[config.mk]
export PLATFORM = ihp-sg13g2
export DESIGN_NAME = sio_frame_tx
export DESIGN_NICKNAME = d
export VERILOG_FILES = /design/src/rtl/sio_pkg.sv /design/src/rtl/sio_bit_shifter.sv /design/src/rtl/sio_frame_tx.sv
export SDC_FILE = /design/constraint.sdc
export NUM_CORES = 1
export LEC_CHECK = 0
export BUFFER_PORTS_ARGS = -buffer_cell sg13g2_buf_2
export CAP_MARGIN = 20
export CORE_MARGIN = 35
export CORE_UTILIZATION = 40
export DETAILED_ROUTE_END_ITERATION = 7
export SLEW_MARGIN = 20
export SYNTH_ARGS = -nofsm -noshare
export SYNTH_HDL_FRONTEND = slang
export SYNTH_SLANG_ARGS = --single-unit
[constraint.sdc]
create_clock -name SioClk -period 1.4 [get_ports SioClk]
set_input_delay 0 -clock SioClk [delete_from_list [all_inputs] [get_ports SioClk]]
set_output_delay 0 -clock SioClk [all_outputs]
set_load 0.1 [all_outputs]
[src/rtl/sio_pkg.sv]
// sio_pkg: shared types and helpers for the SIO frame transmitter.
//   sio_state_t    - frame FSM states (IDLE, GAP, START, DATA, PAR)
//   SIO_PAR_*      - encodings of the PARITY parameter
//   sio_cnt_width  - width of the slot down-counter for a given gap/data length
package sio_pkg;

    typedef enum logic [2:0] {
        SIO_IDLE  = 3'd0,
        SIO_GAP   = 3'd1,
        SIO_START = 3'd2,
        SIO_DATA  = 3'd3,
        SIO_PAR   = 3'd4
    } sio_state_t;

    localparam int SIO_PAR_NONE = 0;
    localparam int SIO_PAR_EVEN = 1;
    localparam int SIO_PAR_ODD  = 2;

    // The counter has to hold the longer of the gap and the data run.
    function automatic int sio_cnt_width(input int gap_len, input int data_w);
        int longest;
        longest = (gap_len > data_w) ? gap_len : data_w;
        return $clog2(longest + 1);
    endfunction

endpackage

[src/rtl/sio_bit_shifter.sv]
// sio_bit_shifter: DATA_W-wide load/shift register feeding the serial line.
//   clk, rst_n  - bit clock, asynchronous active-low reset
//   load        - capture load_data and clear the running parity
//   load_data   - word to serialise
//   shift       - advance one bit; bit_out is folded into the parity first
//   bit_out     - bit that the next shift will consume (MSB or LSB end)
//   parity      - XOR of every bit shifted out since the last load
module sio_bit_shifter #(
    parameter int DATA_W    = 10,
    parameter int MSB_FIRST = 1
) (
    input  logic              clk,
    input  logic              rst_n,
    input  logic              load,
    input  logic [DATA_W-1:0] load_data,
    input  logic              shift,
    output logic              bit_out,
    output logic              parity
);

    logic [DATA_W-1:0] sr;

    assign bit_out = (MSB_FIRST != 0) ? sr[DATA_W-1] : sr[0];

    always_ff @(posedge clk or negedge rst_n) begin
        if (!rst_n) begin
            sr     <= '0;
            parity <= 1'b0;
        end else if (load) begin
            sr     <= load_data;
            parity <= 1'b0;
        end else if (shift) begin
            sr     <= (MSB_FIRST != 0) ? (sr << 1) : (sr >> 1);
            parity <= parity ^ bit_out;
        end
    end

endmodule

[src/rtl/sio_frame_tx.sv]
// sio_frame_tx: serial test-pattern transmitter. Each frame is GAP_LEN zero
// slots, a '1' start slot, DATA_W data slots and an optional parity slot.
//   SioClk, SioRst_n - bit clock, asynchronous active-low reset
//   TxData, TxValid  - word offered for transmission
//   TxReady          - one-word holding buffer is empty
//   Repeat           - resend the last word when nothing new is held
//   SioDat           - registered serial data
//   Busy             - a frame (gap included) is in progress
//   FrameDone        - one-cycle pulse after the last slot of a frame
//
// Handshake: a word transfers on any rising edge with TxValid && TxReady.
// TxReady is the inverse of the hold_full flop, so it never looks at TxValid;
// the producer may hold TxValid/TxData until it sees the transfer edge.
//
// The state register names the slot currently on SioDat: next_state and the
// next SioDat value are computed together and registered on the same edge.
module sio_frame_tx
    import sio_pkg::*;
#(
    parameter int DATA_W    = 10,
    parameter int GAP_LEN   = 20,
    parameter int MSB_FIRST = 1,
    parameter int PARITY    = 0
) (
    input  logic              SioClk,
    input  logic              SioRst_n,
    input  logic [DATA_W-1:0] TxData,
    input  logic              TxValid,
    output logic              TxReady,
    input  logic              Repeat,
    output logic              SioDat,
    output logic              Busy,
    output logic              FrameDone
);

    localparam int CW = sio_cnt_width(GAP_LEN, DATA_W);

    sio_state_t        state, state_n;
    logic [CW-1:0]     cnt, cnt_n;
    logic              hold_full;
    logic [DATA_W-1:0] hold_word;
    logic [DATA_W-1:0] last_word;
    logic              last_valid;
    logic [DATA_W-1:0] load_word;
    logic              accept;
    logic              sio_dat_n;
    logic              frame_done_n;
    logic              load_sh;
    logic              shift_sh;
    logic              end_frame;
    logic              sh_bit;
    logic              sh_par;

    assign accept    = TxValid && !hold_full;
    assign TxReady   = !hold_full;
    assign Busy      = (state != SIO_IDLE);
    // A freshly held word beats the repeat of the previous one.
    assign load_word = hold_full ? hold_word : last_word;

    sio_bit_shifter #(
        .DATA_W    (DATA_W),
        .MSB_FIRST (MSB_FIRST)
    ) u_shifter (
        .clk       (SioClk),
        .rst_n     (SioRst_n),
        .load      (load_sh),
        .load_data (load_word),
        .shift     (shift_sh),
        .bit_out   (sh_bit),
        .parity    (sh_par)
    );

    always_comb begin
        state_n      = state;
        cnt_n        = cnt;
        sio_dat_n    = 1'b0;
        frame_done_n = 1'b0;
        load_sh      = 1'b0;
        shift_sh     = 1'b0;
        end_frame    = 1'b0;
        case (state)
            SIO_IDLE: begin
                if (hold_full) begin
                    state_n = SIO_GAP;
                    cnt_n   = CW'(GAP_LEN - 1);
                end
            end
            SIO_GAP: begin
                if (cnt == '0) begin
                    state_n   = SIO_START;
                    sio_dat_n = 1'b1;
                    load_sh   = 1'b1;
                end else begin
                    cnt_n = cnt - 1'b1;
                end
            end
            SIO_START: begin
                state_n   = SIO_DATA;
                cnt_n     = CW'(DATA_W - 1);
                sio_dat_n = sh_bit;
                shift_sh  = 1'b1;
            end
            SIO_DATA: begin
                if (cnt != '0) begin
                    cnt_n     = cnt - 1'b1;
                    sio_dat_n = sh_bit;
                    shift_sh  = 1'b1;
                end else if (PARITY != SIO_PAR_NONE) begin
                    // All DATA_W bits have been shifted, so sh_par is complete.
                    state_n   = SIO_PAR;
                    sio_dat_n = (PARITY == SIO_PAR_ODD) ? ~sh_par : sh_par;
                end else begin
                    end_frame = 1'b1;
                end
            end
            SIO_PAR: begin
                end_frame = 1'b1;
            end
            default: begin
                state_n = SIO_IDLE;
            end
        endcase

        if (end_frame) begin
            frame_done_n = 1'b1;
            if (hold_full || (Repeat && last_valid)) begin
                state_n = SIO_GAP;
                cnt_n   = CW'(GAP_LEN - 1);
            end else begin
                state_n = SIO_IDLE;
            end
        end
    end

    always_ff @(posedge SioClk or negedge SioRst_n) begin
        if (!SioRst_n) begin
            state     <= SIO_IDLE;
            cnt       <= '0;
            SioDat    <= 1'b0;
            FrameDone <= 1'b0;
        end else begin
            state     <= state_n;
            cnt       <= cnt_n;
            SioDat    <= sio_dat_n;
            FrameDone <= frame_done_n;
        end
    end

    // Holding buffer. It drains on the start edge; TxReady is 0 during that
    // cycle, so a drain and a refill never coincide.
    always_ff @(posedge SioClk or negedge SioRst_n) begin
        if (!SioRst_n) begin
            hold_full  <= 1'b0;
            hold_word  <= '0;
            last_word  <= '0;
            last_valid <= 1'b0;
        end else begin
            if (load_sh && hold_full) begin
                hold_full <= 1'b0;
            end else if (accept) begin
                hold_full <= 1'b1;
                hold_word <= TxData;
            end
            if (load_sh) begin
                last_word  <= load_word;
                last_valid <= 1'b1;
            end
        end
    end

endmodule
==> metrics, run 1 <==
outcome=complete, no violations; Post-Route WL=a little over 6 mm; CTS tree=done; Final nets=249; boundary pin count=18; CTS root buf=buf_4; reg-to-reg slack, setup=about 0.24 ns; Synthesized Nets=197; setup bufs post-CTS=0; final setup vio count=0; IO Port Bufs=17; Metal4 wire len=a little under 100 um; highest clock rate=around 860 MHz; initial antenna violation count=0; antenna viol nets, final=0; First DRT Iteration DRCs=68; Worst-Skew Late Latency=0.23 ns; area fraction of the dominant cell type after synthesis=a little over half; simple-gate share of the synthesized area=18.2%; Worst-Margin Slew=between 0.2 and 0.25 ns; data required time of the worst path=between 1.5 and 2 ns; Setup crit end kind=flop; kind of critical path=flop to flop; worst setup margin=~0.24 ns; Core Region=roughly 8700 um2; gr usage total=3.10%; initial core utilization=a little over two fifths; row cnt=24; Worst Hold End=cnt[4]; Distinct cells, synth=29; mean area per synthesized cell=slightly above 20 um2; area growth from synthesis to layout=13.0%; end of the worst register-to-register path=last_word[6]; hold path start=Repeat; RSZ-0062 raised after global routing=no; First-pass DRT Iterations=4; pins over their slew limit=0; DR vias=between 1000 and 1500; Post-DP HPWL=between 4 and 5 mm; largest family of logic cells by synthesized area=simple AND/OR/NAND/NOR gates; Clock H-tree levels=3; largest net degree at the start of global routing=9; sequential area share after synthesis=a little over half; GPL Wtd Cong=~0.47; #FFs+latches synth=41; GR Overflow Total=0; power per cell area=990 nW/um2; Hold Path Stages=4; pre-CTS WS=around 0.27 ns; max-fanout violation count=0; Hold Path Class=primary input to flop; Die Y=between 150 and 200 um; total leakage power=302 nW; die area=between 20000 and 30000 um2; crit path time final=between 1 and 1.5 ns; DRC Markers=0; Worst Path Arrival=about 1.3 ns; first-pass GRT wire length=approximately 9.7 mm; cts hold-fix bufs=12; post-synthesis compound-gate area fraction=5.57%; xor/xnor cell area share of the yosys netlist=less than 1%; CTS clk-pin slew, worst paths=0.04 ns; Slew HR=roughly nine tenths; Reg2Reg Depth=4; mux cell area share after synthesis=14.7%; Die Wd=~170 um; Worst setup SP type=flop; # Taps=0; routed len/inst=about 26 um; period utilization=between 80 and 90%; Mapped Area=roughly 3700 um2; max_cap viols=0; maximum clock insertion buffer count=2; VDD IR max=6.11 mV; number of global-route vias before repair=between 1500 and 2000; Synth Instances=183; final setup TNS=0 ns; Synth warnings=1; Critical R2R Launch=cnt[2]; Num CTS Buffers=9; vias per inst=between 6 and 7; Antenna diodes=0; CTS Sinks=41; DR WL Metal3=2.76 mm; Final Hold Fails=0; share of layout cells above drive strength 1=about 15%; wl on Metal2=approximately 3.3 mm; Post-CTS Resized=0; clk_skew=around 0.004 ns; crit path max fanout=7; area leader, netlist=dfrbpq_1; main area contributors after synthesis=dfrbpq_1, mux2_1, nand3_1
critical path, stage by stage (launching register included):
cell	delay (ns)
dfrbpq_1	0.22
nor3_2	0.17
and4_1	0.30
buf_2	0.18
mux2_1	0.18
where the power goes:
group | switching, mW | internal, mW
Sequential | 0.184 | 2.22
Combinational | 0.643 | 0.591
Clock | 0.265 | 0.251
synth_stat cells:
cell type,instances
dfrbpq_1,41
nand3_1,36
mux2_1,30
a22oi_1,9
nor2b_1,7
o21ai_1,7
and2_1,6
buf_2,6
nor2_1,6
a21oi_1,5
buf_1,3
buf_8,3
inv_1,3
nand2b_1,3
and3_1,2
buf_16,2
nor3_1,2
and4_1,1
inv_2,1
nand2_1,1
nand2_2,1
nand3b_1,1
nand4_1,1
nor2_2,1
nor3_2,1
nor4_1,1
or2_1,1
or2_2,1
xnor2_1,1
registers in the layout, indices dropped and copies added, names as in the netlist:
name and count:
hold_word 10, hold_full 1, cnt 5, SioDat 1, last_word 10, last_valid 1
u_shifter.sr 10, state 2, FrameDone 1
stage by stage:
stage                     hold slack, ns  instances  power [mW]  instance area [um2]  util, %
after detailed placement           0.190        212        3.63                 3830     43.9
after CTS                         0.0629        240        4.18                 4190     48.1
after global placement             0.187        212        3.59                 3830     43.9
final                             0.0837        240        4.15                 4190     48.1
after floorplan                   0.0970        183        3.44                 3710        -
after global routing              0.0739        240        4.36                 4190     48.1
area by class of cell:
class                      count  area (um2)
inverter                       4        23.6
clock buffer                   9         131
sequential                    41        2010
multi-input combinational    124        1440
timing repair buffer          55         552
fill                         520        4520
clock inverter                 7        38.1
placed cells by master (no fill, tap or decap), drive strengths merged:
cell type / count
nand2b: 3
nor2b: 7
nand3b: 1
dlygate4sd3: 12
buf: 52
dfrbpq: 41
nor3: 3
nor4: 1
nand2: 2
and3: 2
and2: 6
or2: 2
mux2: 30
nor2: 7
inv: 11
a22oi: 9
o21ai: 7
xnor2: 1
nand3: 36
a21oi: 5
nand4: 1
and4: 1
per-layer routing:
metal	up-vias	part of all wire, %	GRT usage (%)
Metal1	796	-	-
Metal2	654	53	7.48
Metal3	12	45	5.15
Metal4	0	1.6	0
Metal5	-	0	0
how the worst max path moves through the flow:
| stage | startpoint | end | slack (ns) | cells past startpoint |
|---|---|---|---|---|
| floorplan | hold_full | u_shifter.sr[0] | 0.28 | 5 |
| global placement | cnt[2] | last_word[3] | 0.29 | 4 |
| detailed placement | cnt[2] | last_word[3] | 0.27 | 4 |
| CTS | cnt[2] | last_word[6] | 0.24 | 4 |
| global route | state[1] | Busy | 0.14 | 4 |
| finish | cnt[2] | last_word[6] | 0.24 | 4 |
cells by family (layout without fill, tap and decap cells):
group | Yosys count | count (layout)
multiplexers | 30 | 30
AO/OA/AOI/OAI | 21 | 21
XOR/XNOR | 1 | 1
buffers and inverters | 18 | 75
AND/OR/NAND/NOR | 72 | 72
flip-flops | 41 | 41
No activity file was read; power rests on OpenSTA's default activity.
==> inputs of run 2 (changes only) <==
==> constraint.sdc (replaced) <==
create_clock -name SioClk -period 1.1 [get_ports SioClk]
set_input_delay 0 -clock SioClk [delete_from_list [all_inputs] [get_ports SioClk]]
set_output_delay 0 -clock SioClk [all_outputs]
set_load 0.1 [all_outputs]
==> run 2 against run 1 <==
Sequential cell count is the same. Global-route usage shrank 0.080 points. Setup slack lost 0.19 ns. Wire length shrank 0.18%. Count of clock-buffer cells in the layout is the same. Critical path depth is the same. Critical endpoint is now last_word[5].
==> metrics, run 2 (synthesized netlist as in run 1, its figures left out) <==
CTS tree=done; # Taps=0; Metal3 Resource Use GR=~5.4%; max_cap viols=0; row cnt=24; vias per inst=~5.9; Setup crit end kind=flop; pins over their slew limit=0; initial core utilization=between 40% and 50%; total leakage power=~300 nW; most frequent cells in the layout=dfrbpq_1, nand3_1, mux2_1, buf_2, buf_1; initial antenna violation count=0; Hold Path Class=primary input to flop; gr usage total=under 10%; Worst-Skew Late Latency=roughly 0.23 ns; Worst-Margin Slew=about 0.22 ns; DR vias=between 1000 and 1500; Top Usage Layer GRT=Metal2; IO Port Bufs=17; First-pass DRT Iterations=4; first-pass GRT wire length=approximately 9.5 mm; Clock H-tree levels=3; CTS root buf=buf_4; Slew HR=roughly 91%; final setup vio count=0; maximum clock insertion buffer count=2; Antenna diodes=0; highest clock rate=948 MHz; CTS Sinks=41; data required time of the worst path=approximately 1.2 ns; outcome=complete, no violations; Final nets=between 200 and 300; total power=5.37 mW; RSZ-0062 raised after global routing=yes; Die Wd=between 150 and 200 um; Core Region=approximately 8700 um2; number of global-route vias before repair=1515; largest net degree at the start of global routing=9; DRC Markers=0; max-fanout violation count=0; crit path max fanout=6; Post-DP HPWL=approximately 4.6 mm; fillcell total=just over 500; # placed instances=216; Num CTS Buffers=9; Worst setup SP type=flop; die area=~28000 um2; leading cell type in the layout, fill and taps excluded=dfrbpq_1; GPL Wtd Cong=0.479; share of layout cells above drive strength 1=between 10% and 20%; period utilization=95.9%; Non-Filler Instances=between 200 and 250; First DRT Iteration DRCs=62; global routing usage on Metal2=6.79%; VDD IR max=about 5.5 mV; Worst Path Arrival=about 1.2 ns; routed len/inst=24.9 um; worst setup margin=approximately 0.045 ns; Metal4 usage=0%; crit path time final=between 1 and 1.5 ns; Regs by FF count=hold_word: 10 flops, last_word: 10 flops, u_shifter.sr: 10 flops; clk_skew=roughly 0.010 ns; pre-CTS WS=-0.0101 ns; kind of critical path=flop to flop; power per cell area=~1300 nW/um2; Post-Route WL=around 6 mm; Die Y=approximately 170 um; CTS clk-pin slew, worst paths=roughly 0.050 ns; area growth from synthesis to layout=15.9%; antenna viol nets, final=0; boundary pin count=18; Final Hold Fails=0; GR Overflow Total=0
==> run 2: cell count changes in the layout (fill, tap and decap cells not counted), moves of 2 or more <==
cell      change
buf_4         +2
buf_2         +2
buf_8         +2
dfrbpq_1      -2
dfrbpq_2      +2
==> run 2: power by group <==
part | internal [mW] | switching (mW)
Sequential | 2.82 | 0.221
Combinational | 0.820 | 0.845
Clock | 0.319 | 0.342
==> run 2: stage by stage <==
| step | hold WS (ns) | utilization, % | area [um2] | TNS [ns] |
|---|---|---|---|---|
| after global routing | 0.0723 | 49.3 | 4300 | -0.0562 |
| final | 0.0698 | 49.3 | 4300 | 0 |
| after detailed placement | 0.190 | 44.6 | 3880 | -0.0354 |
| after global placement | 0.188 | 44.6 | 3880 | 0 |
| after CTS | 0.0620 | 48.8 | 4250 | 0 |
| after floorplan | 0.0970 | - | 3710 | 0 |
==> run 2: timing repair <==
action | CTS | global route
endpoints found under the setup margin | 9 | 20
hold buffers | 12 | 0
setup buffers | 0 | 2
pin swaps | 0 | 1
gates resized for setup | 1 | 6
endpoints found under the hold margin | 13 | 0
==> run 2: area by class of cell <==
class	count	area (um2)	area share (%)
timing repair buffer	61	646	15.0
multi-input combinational	124	1440	33.6
clock buffer	9	131	3.04
inverter	4	25.4	0.591
sequential	41	2010	46.8
clock inverter	7	38.1	0.887
==> run 2: worst paths after layout <==
| check | from | end | slack (ns) | cells after the start |
|---|---|---|---|---|
| max | cnt[3] | last_word[5] | 0.05 | 4 |
| min | Repeat | cnt[4] | 0.07 | 4 |
| max reg2reg | cnt[3] | last_word[5] | 0.05 | 4 |
| min reg2reg | u_shifter.sr[0] | u_shifter.sr[0] | 0.30 | 2 |
| max in group asynchronous | SioRst_n | last_word[9] | 0.35 | 4 |
| min in group asynchronous | SioRst_n | last_word[6] | 0.35 | 2 |
==> run 2: critical path: stages (launching register included) <==
cell and delay, ns:
dfrbpq_2 0.20, nor3_2 0.14, and4_2 0.28, buf_4 0.15
mux2_1 0.16
==> run 2: per-layer routing <==
layer	vias up	part of all wire, %	wire length [um]
Metal5	-	0	0
Metal1	816	-	-
Metal3	11	46	2820
Metal2	613	53	3230
Metal4	0	1.3	82
==> inputs of run 3 (changes only) <==
--- a/config.mk
+++ b/config.mk
@@ -10,6 +10,7 @@
 export CORE_MARGIN = 35
 export CORE_UTILIZATION = 40
 export DETAILED_ROUTE_END_ITERATION = 7
+export SETUP_SLACK_MARGIN = 0.1
 export SLEW_MARGIN = 20
 export SYNTH_ARGS = -nofsm -noshare
 export SYNTH_HDL_FRONTEND = slang
==> run 3 against run 2 <==
Cell count is 4.1% higher. Worst hold slack better by 0.010 ns. Sequential cell count stayed put. Wire length is 1.6% higher. Critical path depth is 1 higher. Non-clock buffer count is 10 higher. Clock power hardly changed. Clock skew is 0.0015 ns lower. Total power is 4.7% higher. Count of clock-buffer cells in the layout stayed put.
==> metrics, run 3 (synthesized netlist as in run 1, its figures left out) <==
Post-DP HPWL=roughly 4.6 mm; Die Wd=roughly 170 um; Regs by FF count=hold_word: 10 flops, last_word: 10 flops, u_shifter.sr: 10 flops; IO Port Bufs=17; total leakage power=around 300 nW; number of global-route vias before repair=around 1500; routed len/inst=24.3 um; power per cell area=roughly 1200 nW/um2; Die Y=roughly 170 um; CTS clk-pin slew, worst paths=around 0.050 ns; gr usage total=between 3 and 4%; Final Hold Fails=0; share of layout cells above drive strength 1=22.3%; crit path max fanout=5; cell family contributing the most delay on the critical path=simple AND/OR/NAND/NOR gates; pins over their slew limit=0; final setup vio count=0; Non-Filler Instances=around 260; First-pass DRT Iterations=4; initial core utilization=between 40% and 50%; CTS Sinks=a little over 40; GR Overflow Total=0; period utilization=95.2%; clk_skew=approximately 0.0086 ns; largest net degree at the start of global routing=9; Worst-Skew Late Latency=0.23 ns; first-pass GRT wire length=between 9 and 10 mm; Final nets=roughly 270; maximum clock insertion buffer count=2; CTS tree=done; Num CTS Buffers=9; Clock H-tree levels=3; Antenna diodes=0; Post-Route WL=6.23 mm; # Taps=0; Hold Path Class=primary input to flop; initial antenna violation count=0; max_cap viols=0; CP Cell Sequence=nor3_2, and4_2, buf_8, nand2_2, mux2_1; # placed instances=216; final hold slack=approximately 0.080 ns; DRC Markers=0; CP max-delay cell=and4_2; crit path time final=approximately 1.0 ns; Slew HR=roughly nine tenths; boundary pin count=18; Worst-Margin Slew=around 0.23 ns; highest clock rate=955 MHz; GPL Wtd Cong=between 0.4 and 0.5; row cnt=24; leading cell type in the layout, fill and taps excluded=dfrbpq_1; antenna viol nets, final=0; CP peak stage delay=0.31 ns; outcome=complete, no violations; Worst Path Buf+Inv=1; VDD IR max=around 6.4 mV; DR vias=1497; die area=between 20000 and 30000 um2; Worst Path Arrival=about 1.2 ns; First DRT Iteration DRCs=70; max-fanout violation count=0; vias per inst=slightly below 6; Setup crit end kind=flop; data required time of the worst path=approximately 1.2 ns; area growth from synthesis to layout=21.4%; RSZ-0062 raised after global routing=yes; CTS root buf=buf_4; Worst setup SP type=flop; kind of critical path=flop to flop; most frequent cells in the layout=dfrbpq_1, nand3_1, mux2_1, buf_1, buf_2; Core Region=8710 um2; reg-to-reg slack, setup=approximately 0.053 ns
-- run 3: worst min-delay path, stage by stage --
cell and delay, ns:
buf_2 0.06, and3_1 0.08, a21oi_1 0.08, o21ai_1 0.06
-- run 3: what timing repair did --
item / 4_1_cts / 5_1_grt
endpoints found under the hold margin: 13 / 0
hold buffers: 12 / 0
setup buffers: 7 / 5
pin swaps: 6 / 6
setup endpoints to repair: 25 / 25
cloned: 0 / 0
resized for setup: 21 / 7
-- run 3: path summary, 6_finish.rpt --
| path | startpoint | end | depth (start not counted) |
|---|---|---|---|
| worst min-delay path | Repeat | cnt[4] | 4 |
| min in group asynchronous | SioRst_n | last_word[6] | 2 |
| max in group asynchronous | SioRst_n | last_word[9] | 4 |
| worst max register to register | cnt[3] | last_word[0] | 5 |
| worst min register to register | u_shifter.sr[0] | u_shifter.sr[0] | 2 |
| worst max-delay path | cnt[3] | last_word[0] | 5 |
-- run 3: cell type report --
cell class              count  area [um2]
repair buffers             71         844
clock inverters             7        38.1
multi-input cells         124        1450
flip-flops and latches     41        2010
fillers                   493        4210
inverters                   4        27.2
clock buffers               9         131
-- run 3: metrics by stage --
| stage | power, mW | area, um2 | TNS [ns] | setup slack (ns) | utilization, % |
|---|---|---|---|---|---|
| after global routing | 5.90 | 4500 | 0 | 0.00544 | 51.7 |
| after floorplan | 4.37 | 3710 | 0 | 0.118 | - |
| final | 5.63 | 4500 | 0 | 0.0528 | 51.7 |
| after CTS | 5.57 | 4430 | 0 | 0.0693 | 50.9 |
| after detailed placement | 4.66 | 3880 | -0.0354 | -0.0101 | 44.6 |
| after global placement | 4.61 | 3880 | 0 | 0.0356 | 44.6 |
-- run 3: power by group --
group / total (mW) / switching [mW] / internal [mW]
registers: 3.04 / 0.218 / 2.82
logic: 1.92 / 0.901 / 1.02
clock network: 0.661 / 0.341 / 0.319
total: 5.63 / 1.46 / 4.17
-- run 3: metal layers --
metal / global-route usage (%) / wire length, um / up-vias
Metal5: 0 / 0 / -
Metal4: 0 / 115 / 0
Metal3: 5.39 / 2810 / 16
Metal2: 7.17 / 3300 / 645
Metal1: - / - / 836
